## config.mk

```make
export PLATFORM = ihp-sg13g2
export DESIGN_NAME = lane_traffic_engine
export DESIGN_NICKNAME = d
export VERILOG_FILES = /design/src/rtl/lane_traffic_engine.sv
export SDC_FILE = /design/constraint.sdc
export NUM_CORES = 1
export LEC_CHECK = 0
export ABC_CLOCK_PERIOD_IN_PS = 3800
export BUFFER_PORTS_ARGS = -buffer_cell sg13g2_buf_2
export CAP_MARGIN = 40
export CORE_UTILIZATION = 50
export CTS_CLUSTER_SIZE = 6
export DETAILED_ROUTE_END_ITERATION = 10
export PLACE_DENSITY = 0.71
export SETUP_SLACK_MARGIN = 0.5
export SLEW_MARGIN = 20
export SYNTH_ARGS = -nofsm -noshare
export SYNTH_HDL_FRONTEND = slang
export SYNTH_SLANG_ARGS = --single-unit
```

## constraint.sdc

```tcl
create_clock -name clk -period 3.8 [get_ports clk]
set_input_delay 0.76 -clock clk [delete_from_list [all_inputs] [get_ports clk]]
set_output_delay 0.76 -clock clk [all_outputs]
set_load 0.02 [all_outputs]
```

## src/rtl/lane_traffic_engine.sv

```systemverilog
// Lane traffic game logic: six wrapping car lanes, collision/goal detection,
// score, lives and speed level, driven by a level-scaled step tick.

module lane_car #(
  parameter logic [3:0] INIT = 4'd0,
  parameter bit         DEC  = 1'b0
) (
  input  logic       clk,
  input  logic       rst,
  input  logic       load_i,
  input  logic       step_i,
  output logic [3:0] x_o
);
  logic [3:0] x_q, x_d;

  always_comb begin
    x_d = x_q;
    if (load_i)      x_d = INIT;
    else if (step_i) x_d = DEC ? x_q - 4'd1 : x_q + 4'd1;
  end

  always_ff @(posedge clk or negedge rst)
    if (!rst) x_q <= INIT;
    else      x_q <= x_d;

  assign x_o = x_q;
endmodule

module lane_traffic_engine #(
  parameter int unsigned TICK_DIV    = 25000000,
  parameter int unsigned HIT_HOLD    = 2,
  parameter int unsigned START_LIVES = 3
) (
  input  logic        clk,
  input  logic        rst,
  input  logic        start,
  input  logic [3:0]  player_x,
  input  logic [3:0]  player_y,
  output logic [23:0] car_x,
  output logic [7:0]  score,
  output logic [1:0]  lives,
  output logic [1:0]  level,
  output logic        hit,
  output logic        goal,
  output logic        respawn,
  output logic        game_over
);
  localparam int NUM_LANES = 6;
  localparam int VEC_W     = 4;
  localparam int CNT_W     = $clog2(TICK_DIV + 1);
  localparam int HOLD_W    = (HIT_HOLD < 2) ? 1 : $clog2(HIT_HOLD + 1);

  typedef enum logic [1:0] {IDLE, PLAY, HIT, OVER} state_e;

  state_e                             state_q, state_d;
  logic [CNT_W-1:0]                   cnt_q, cnt_d, period_m1;
  logic [HOLD_W-1:0]                  hold_q, hold_d;
  logic [7:0]                         score_q, score_d, score_new;
  logic [1:0]                         lives_q, lives_d, level_q, level_d;
  logic                               hit_q, hit_d, goal_q, goal_d, resp_q, resp_d;
  logic                               on_car_q, ynz_q;
  logic                               run, step_en, on_car, coll, goal_c;
  logic                               car_load, car_step;
  logic [2:0]                         lane_sel;
  logic [NUM_LANES-1:0][VEC_W-1:0]    car_q;

  for (genvar i = 0; i < NUM_LANES; i++) begin : g_lane
    lane_car #(
      .INIT (VEC_W'(3 * i)),
      .DEC  ((i % 2) == 1)
    ) u_car (
      .clk    (clk),
      .rst    (rst),
      .load_i (car_load),
      .step_i (car_step),
      .x_o    (car_q[i])
    );
  end

  // >= rather than == so a level-up that shrinks the period below the
  // current count fires on the next cycle instead of running the counter out.
  assign period_m1 = CNT_W'((TICK_DIV >> level_q) - 1);
  assign run       = (state_q == PLAY) || (state_q == HIT);
  assign step_en   = run && (cnt_q >= period_m1);

  assign lane_sel  = player_y[2:0] - 3'd1;
  assign on_car    = (player_y >= 4'd1) && (player_y <= 4'd6) && (car_q[lane_sel] == player_x);
  assign coll      = on_car && !on_car_q;
  assign goal_c    = (player_y == 4'd0) && ynz_q;

  assign score_new = (score_q == 8'hFF) ? 8'hFF : score_q + 8'd1;

  always_comb begin
    state_d  = state_q;
    lives_d  = lives_q;
    score_d  = score_q;
    level_d  = level_q;
    hold_d   = hold_q;
    hit_d    = 1'b0;
    goal_d   = 1'b0;
    resp_d   = 1'b0;
    car_load = 1'b0;
    car_step = 1'b0;
    cnt_d    = run ? (step_en ? '0 : cnt_q + 1'b1) : '0;
    case (state_q)
      IDLE, OVER: begin
        if (start) begin
          state_d  = PLAY;
          lives_d  = 2'(START_LIVES);
          score_d  = '0;
          level_d  = '0;
          car_load = 1'b1;
          resp_d   = 1'b1;
        end
      end
      PLAY: begin
        if (coll) begin
          state_d = HIT;
          lives_d = lives_q - 2'd1;
          hold_d  = '0;
          hit_d   = 1'b1;
          resp_d  = 1'b1;
        end else begin
          car_step = step_en;
          if (goal_c) begin
            goal_d  = 1'b1;
            resp_d  = 1'b1;
            score_d = score_new;
            level_d = score_new[3:2] | ((score_new >= 8'd12) ? 2'd3 : 2'd0);
          end
        end
      end
      HIT: begin
        if (step_en) begin
          if (hold_q == HOLD_W'(HIT_HOLD - 1)) begin
            hold_d  = '0;
            state_d = (lives_q == 2'd0) ? OVER : PLAY;
          end else begin
            hold_d  = hold_q + 1'b1;
          end
        end
      end
      default: state_d = IDLE;
    endcase
  end

  always_ff @(posedge clk or negedge rst) begin
    if (!rst) begin
      state_q  <= IDLE;
      cnt_q    <= '0;
      hold_q   <= '0;
      score_q  <= '0;
      lives_q  <= 2'(START_LIVES);
      level_q  <= '0;
      hit_q    <= 1'b0;
      goal_q   <= 1'b0;
      resp_q   <= 1'b0;
      on_car_q <= 1'b0;
      ynz_q    <= 1'b0;
    end else begin
      state_q  <= state_d;
      cnt_q    <= cnt_d;
      hold_q   <= hold_d;
      score_q  <= score_d;
      lives_q  <= lives_d;
      level_q  <= level_d;
      hit_q    <= hit_d;
      goal_q   <= goal_d;
      resp_q   <= resp_d;
      on_car_q <= on_car;
      ynz_q    <= (player_y != 4'd0);
    end
  end

  assign car_x     = car_q;
  assign score     = score_q;
  assign lives     = lives_q;
  assign level     = level_q;
  assign hit       = hit_q;
  assign goal      = goal_q;
  assign respawn   = resp_q;
  assign game_over = (state_q == OVER);
endmodule
```

Yosys cells after proc, flatten, opt, wreduce, memory -nomap -nowiden. Cells that the tools add are included.

Add/subtract/negate cells: 12. Order comparisons: 5. Equal/unequal tests: 12. Shift-type cells: 1. Multiplexer cells: 50. Bitwise logic cells: 1. Reduce and logical (&&, ||, !) cells: 19.

Operators by type and width (count): $mux W4 (13); $mux W25 (2); $mux W8 (4); $mux W2 (14); $add A25 B1 Y25 const B (1); $ge A25 B25 Y1 (1); $shr A25 B2 Y25 const A (1); $sub A25 B1 Y25 const B (1); $pmux W8 S2 (1); $add A4 B1 Y4 const B (3); $bmux W4 S3 (1); $pmux W2 S2 (3); $sub A4 B1 Y4 const B (3); $mux W1 (10); $ne A2 B2 Y1 const B (5); $add A8 B1 Y8 const B (1); $eq A8 B8 Y1 const B (1); $ge A8 B4 Y1 const B (1); $reduce_and A4 Y1 (2); $pmux W2 S3 (1); $reduce_and A3 Y1 (2); $reduce_bool A2 Y1 (3); $logic_and A1 B1 Y1 (5); $eq A2 B1 Y1 const B (2); other kinds (17) (19).

Register bits after elaboration: 70. Input port bits: 11. Output and inout bits: 40. Logic and storage cells: 117.

Depth between registers and ports, before layout.
Word-level depth: 10. Mapped depth: 13. Gate-level depth less buffers: 8.

Modules after synthesis. Synthesis repeated with hierarchy kept, for this count alone.

Cells, all modules: 461. Area, all modules: 7393.1 sq um.

By module, submodules not included: lane_traffic_engine (instances 1, cells an instance 360, area an instance 5478.9 sq um, seq. area each 2253.5 sq um); lane_car (g_lane[1].u_car ...) (instances 2, cells an instance 17, area an instance 319.3 sq um, seq. area each 196.0 sq um); lane_car (g_lane[5].u_car) (instances 1, cells an instance 19, area an instance 332.0 sq um, seq. area each 196.0 sq um); lane_car (g_lane[3].u_car) (instances 1, cells an instance 17, area an instance 317.5 sq um, seq. area each 196.0 sq um); lane_car (g_lane[2].u_car) (instances 1, cells an instance 16, area an instance 315.7 sq um, seq. area each 196.0 sq um); lane_car (g_lane[0].u_car) (instances 1, cells an instance 15, area an instance 310.3 sq um, seq. area each 196.0 sq um).

Least setup slack after synthesis. OpenSTA, ideal clock, no wires.

Kind: input to register. From: input player_y[1]. To: register g_lane[4].u_car.x_q[1]. Setup time: 0.122 ns. Arrival time: 2.014 ns. Required time: 3.678 ns. Slack: 1.665 ns. Cell stages on the path: 12. Path buffers: 4. Cell sequence: buf_16 > buf_16 > mux2_1 > a221oi_1 > a21oi_1 > xor2_1 > nor4_2 > a221oi_1 > buf_4 > buf_16 > nand2_2 > mux2_1.

Word-level cells in the longest chain between the ends: 9. Elaborated cells on any way between the ends: 12. Those cells by class: add/sub (1); order compare (2); eq/ne (1); mux (4); reduce/logical (4).

Ends and longest elaborated chain: from (decl) (line 38) `input logic [3:0] player_y,`; $sub A3 B1 Y3 (line 86) `assign lane_sel = player_y[2:0] - 3'd1;`; $bmux W4 S3 (line 87) `assign on_car = (player_y >= 4'd1) && (player_y <= 4'd6) && (car_q[lane_sel] == player_x);`; $mux W4 (implied by the code) (line 87); $eq A4 B4 Y1 (line 87); $logic_and A1 B1 Y1 (*) (line 87); $logic_and A1 B1 Y1 (*) (line 88) `assign coll = on_car && !on_car_q;`; $mux W1 (*) (line 117) `if (coll) begin`; $mux W1 (*) (line 105) `case (state_q)`; $reduce_bool A2 Y1 (no source line) (*); to (signal assigned) (line 23) `if (!rst) x_q <= INIT;`; to (signal assigned) (line 24) `else x_q <= x_d;`; to (decl) (line 14) `logic [3:0] x_q, x_d;`.

Every way passes the cells marked *; elsewhere a longest branch is shown, timed or not. The select of a mux whose other input is x is not followed. A chain may end at the register's enable or synchronous reset.

Worst setup path in the final report.
From: input player_y[1]. To: register g_lane[3].u_car.x_q[1].

Word-level cells in the longest chain between the ends: 9. Elaborated cells on any way between the ends: 12. Those cells by class: add/sub (1); order compare (2); eq/ne (1); mux (4); reduce/logical (4).

Ends and longest elaborated chain (line): $sub A3 B1 Y3 (86); $bmux W4 S3 (87); $mux W4 (implied by the code) (87); $eq A4 B4 Y1 (87); $logic_and A1 B1 Y1 (*) (87); $logic_and A1 B1 Y1 (*) (88); $mux W1 (*) (117); $mux W1 (*) (105); $reduce_bool A2 Y1 (no source line) (*); to (signal assigned) (23); to (signal assigned) (24); to (decl) (14).

Marks and branches as above.

==> results.ini <==
[run_status]
status = finished, violations left
failed_checks = fanout limit

[power]
p_per_area_nw_per_um2 = 244
vdd_ir_drop_max_mv = 7.64
power.leakage_uw = 0.453

[logic_synthesis]
syn_nets = 504
synth-seq-cells = 70
ys_warn_count = 1
syn-cell-area_um2 = 7720
synth_cell_type_count = 35
syn_area_per_cell_um2 = 15.7
ys.flop_type = dfrbpq_1
yosysSeqAreaShare_pct = 44.4
synth_cells = 493

[global_routing]
antenna_found_initial = 0
grt_first_pass_wirelength_mm = 22.0
grt_pass1_vias = 3538
grt_overflow = 0
grtUsageTotal_pct = 7.45
grt_max_degree = 17

[die]
tap_cells = 0
placementRows = 32
dieWidth_um = 159
core_area_um2 = 15000
die_h_um = 159
ios = 51
die_area_um2 = 25400
start_util_pct = 51.5

[detailed_routing]
wl_metal3_mm = 6.01
post-route-drc-count = 0
ant_nets = 0
dr.pass1.iters = 4
wire_per_inst_um = 24.6
via_per_inst = 6.33
first_iter_violations = 215
wl_metal2_mm = 7.25
vias = 3545
routed_wl_mm = 13.8
wl_metal4_um = 509

[cells_and_area]
n_antenna_cell = 0
fill_cells = 831
syn_to_final_growth_pct = 8.16
drive_above_1_share_pct = 13.6
layout.cells.non_filler = 560
final_nets = 563

[setup_path]
crit_fanout = 8
cp_data_arrival_time_ns = 2.77
cp-start-kind = input port
rr_worst_depth = 10
cpMostUsedCell = buf_1
startpoint = player_y[1]
path_cells = buf_2, buf_1, buf_1, mux2_1, or2_1, a21oi_1, xor2_1, nor4_2, a221oi_1, buf_1, nand2_1, mux2_1
max_stage_delay_ns = 0.42
crit_family = buffers and inverters
cp.depth = 12
worstPathBufferInverterCount = 4
critical_path_class = input port to register
worstPathRequired_ns = 4.02
reg2reg_to = g_lane[3].u_car.x_o[1]$_DFFE_PN0P_
rrSetupSlack_ns = 1.49
cp_slowest_cell = a221oi_1
regToRegStartpoint = level[0]$_DFFE_PN0P_
cp-end-kind = register
endpoint = g_lane[3].u_car.x_o[1]$_DFFE_PN0P_

[timing]
fin_crit_sh_pct = 67.1
finalSetupViolations = 0
min_period_ns = 2.55
tightest_slew_ns = 0.618
slew_viol_final = 0
grt_setup_unrepaired = false
final-hold-violation-count = 0
holdWs_ns = 0.297
drv_fanout = 1
slew_headroom_pct = 75.4
fmax_mhz = 392
fin_ws_ns = 1.25
finClkSkew_ns = 0.00897
tns_ns = 0

[flow_run]
cap_viol_max_count = 0

[place]
dp_cells = 533
portBuffers = 50
gp_congestion = 0.502
post-dp-hpwl_mm = 10.6
dpl_worst_slack_ns = 0.919

[clock_tree]
cts_hold_buffers = 0
clockBufferDepth = 2
ctsResizeCount = 0
clockRootBuffer = buf_4
htree_levels = 4
cts-buffers-inserted = 17
tritoncts = done
cts_setup_buffers = 0
numClockSinks = 70
clk_latency_ns = 0.34
path_clk_slew_ns = 0.03

[hold_path]
hp-class = register to register

==> registers in the layout (all words and copies together), names as in the netlist <==
signal / cells
on_car_q: 1
state_q: 2
hit: 1
goal: 1
score: 8
respawn: 1
g_lane.u_car.x_o: 24
cnt_q: 25
lives: 2
hold_q: 2
ynz_q: 1
level: 2
==> power breakdown <==
group	total, µW	internal, µW	switching, µW
registers	1170	1110	57.7
logic	325	124	201
clock network	537	325	211
==> layout by cell type, fill, tap and decap left out, types with 3 or more instances in the layout <==
master	netlist	routed
and2_1	15	15
nand3b_1	5	5
nor4_1	8	8
and4_1	5	5
xnor2_1	27	27
nor3_1	13	13
nand2_1	34	34
buf_1	15	28
inv_1	36	46
buf_2	13	50
or2_1	5	5
o21ai_1	25	25
a21o_1	16	16
nand3_1	26	26
nor2_1	56	56
a221oi_1	10	10
a21oi_1	28	28
nand4_1	4	4
a22oi_1	5	5
mux2_1	13	13
buf_8	1	16
nand2b_1	11	11
nand2_2	3	3
dfrbpq_1	70	70
xor2_1	11	11
nor2b_1	14	14
and3_1	7	7
==> layer usage <==
| layer | GRT usage, % | share of wire [%] | vias to the layer above |
|---|---|---|---|
| Metal3 | 11.7 | 44 | 112 |
| Metal1 | - | - | 1836 |
| Metal4 | 0 | 3.7 | 0 |
| Metal2 | 19.0 | 53 | 1597 |
| Metal5 | 0 | 0 | - |
==> worst min path at each step <==
stage	from	to	slack (ns)	cells past startpoint
floorplan	hold_q[1]$_DFFE_PN0P_	hold_q[1]$_DFFE_PN0P_	0.27	2
global placement	hold_q[1]$_DFFE_PN0P_	hold_q[1]$_DFFE_PN0P_	0.28	2
detailed placement	hold_q[1]$_DFFE_PN0P_	hold_q[1]$_DFFE_PN0P_	0.29	2
CTS	hold_q[1]$_DFFE_PN0P_	hold_q[1]$_DFFE_PN0P_	0.30	2
global route	hold_q[1]$_DFFE_PN0P_	hold_q[1]$_DFFE_PN0P_	0.32	2
finish	hold_q[1]$_DFFE_PN0P_	hold_q[1]$_DFFE_PN0P_	0.30	2
==> logic make-up after synthesis <==
kind of cell              after synthesis  synth area share (%)
DFF                                    70                  44.4
xor gates and xnor gates               38                  7.14
buffers and inverters                  74                  8.67
and+or+nand+nor                       212                  24.6
AOI/OAI and AO/OA                      85                  11.6
muxes                                  14                  3.55
==> worst min-delay path: cells and delay by family, from the launching register on <==
family	cells	cell delay (ns)
buffers and inverters	1	0.06
flip-flops	1	0.17
AO/OA/AOI/OAI	1	0.04
==> through the flow <==
stage | area, µm² | utilization (%) | total power (µW)
4_1_cts | 8350 | 55.7 | 2050
2_1_floorplan | 7720 | - | 1410
3_5_place_dp | 7900 | 52.8 | 1510
6_report | 8350 | 55.7 | 2030
3_3_place_gp | 7900 | 52.8 | 1500
5_1_grt | 8350 | 55.7 | 2120
==> cells in the mapped netlist (6+ instances only) <==
cell type	instances	area, µm²
xnor2_1	27	392
nand2b_1	11	99.8
a221oi_1	10	145
nor3_1	13	118
dfrbpq_1	70	3430
mux2_1	13	236
buf_2	13	118
buf_4	6	87.1
and3_1	7	88.9
a21o_1	16	203
buf_1	15	109
inv_1	36	196
o21ai_1	25	227
nor2_1	56	406
a21oi_1	28	254
nand3_1	26	236
xor2_1	11	160
nand2_1	34	247
nor4_1	8	87.1
and2_1	15	136
nor2b_1	14	127
==> final cells by class <==
cell class              instances  area (µm²)  share of cell area (%)
inverters                      36         196                    2.35
multi-input cells             349        3620                    43.4
repair buffers                 78         657                    7.87
clock buffers                  17         392                    4.69
clock inverters                10        54.4                   0.652
flip-flops and latches         70        3430                    41.1
Power figures use the tool's default switching activity.
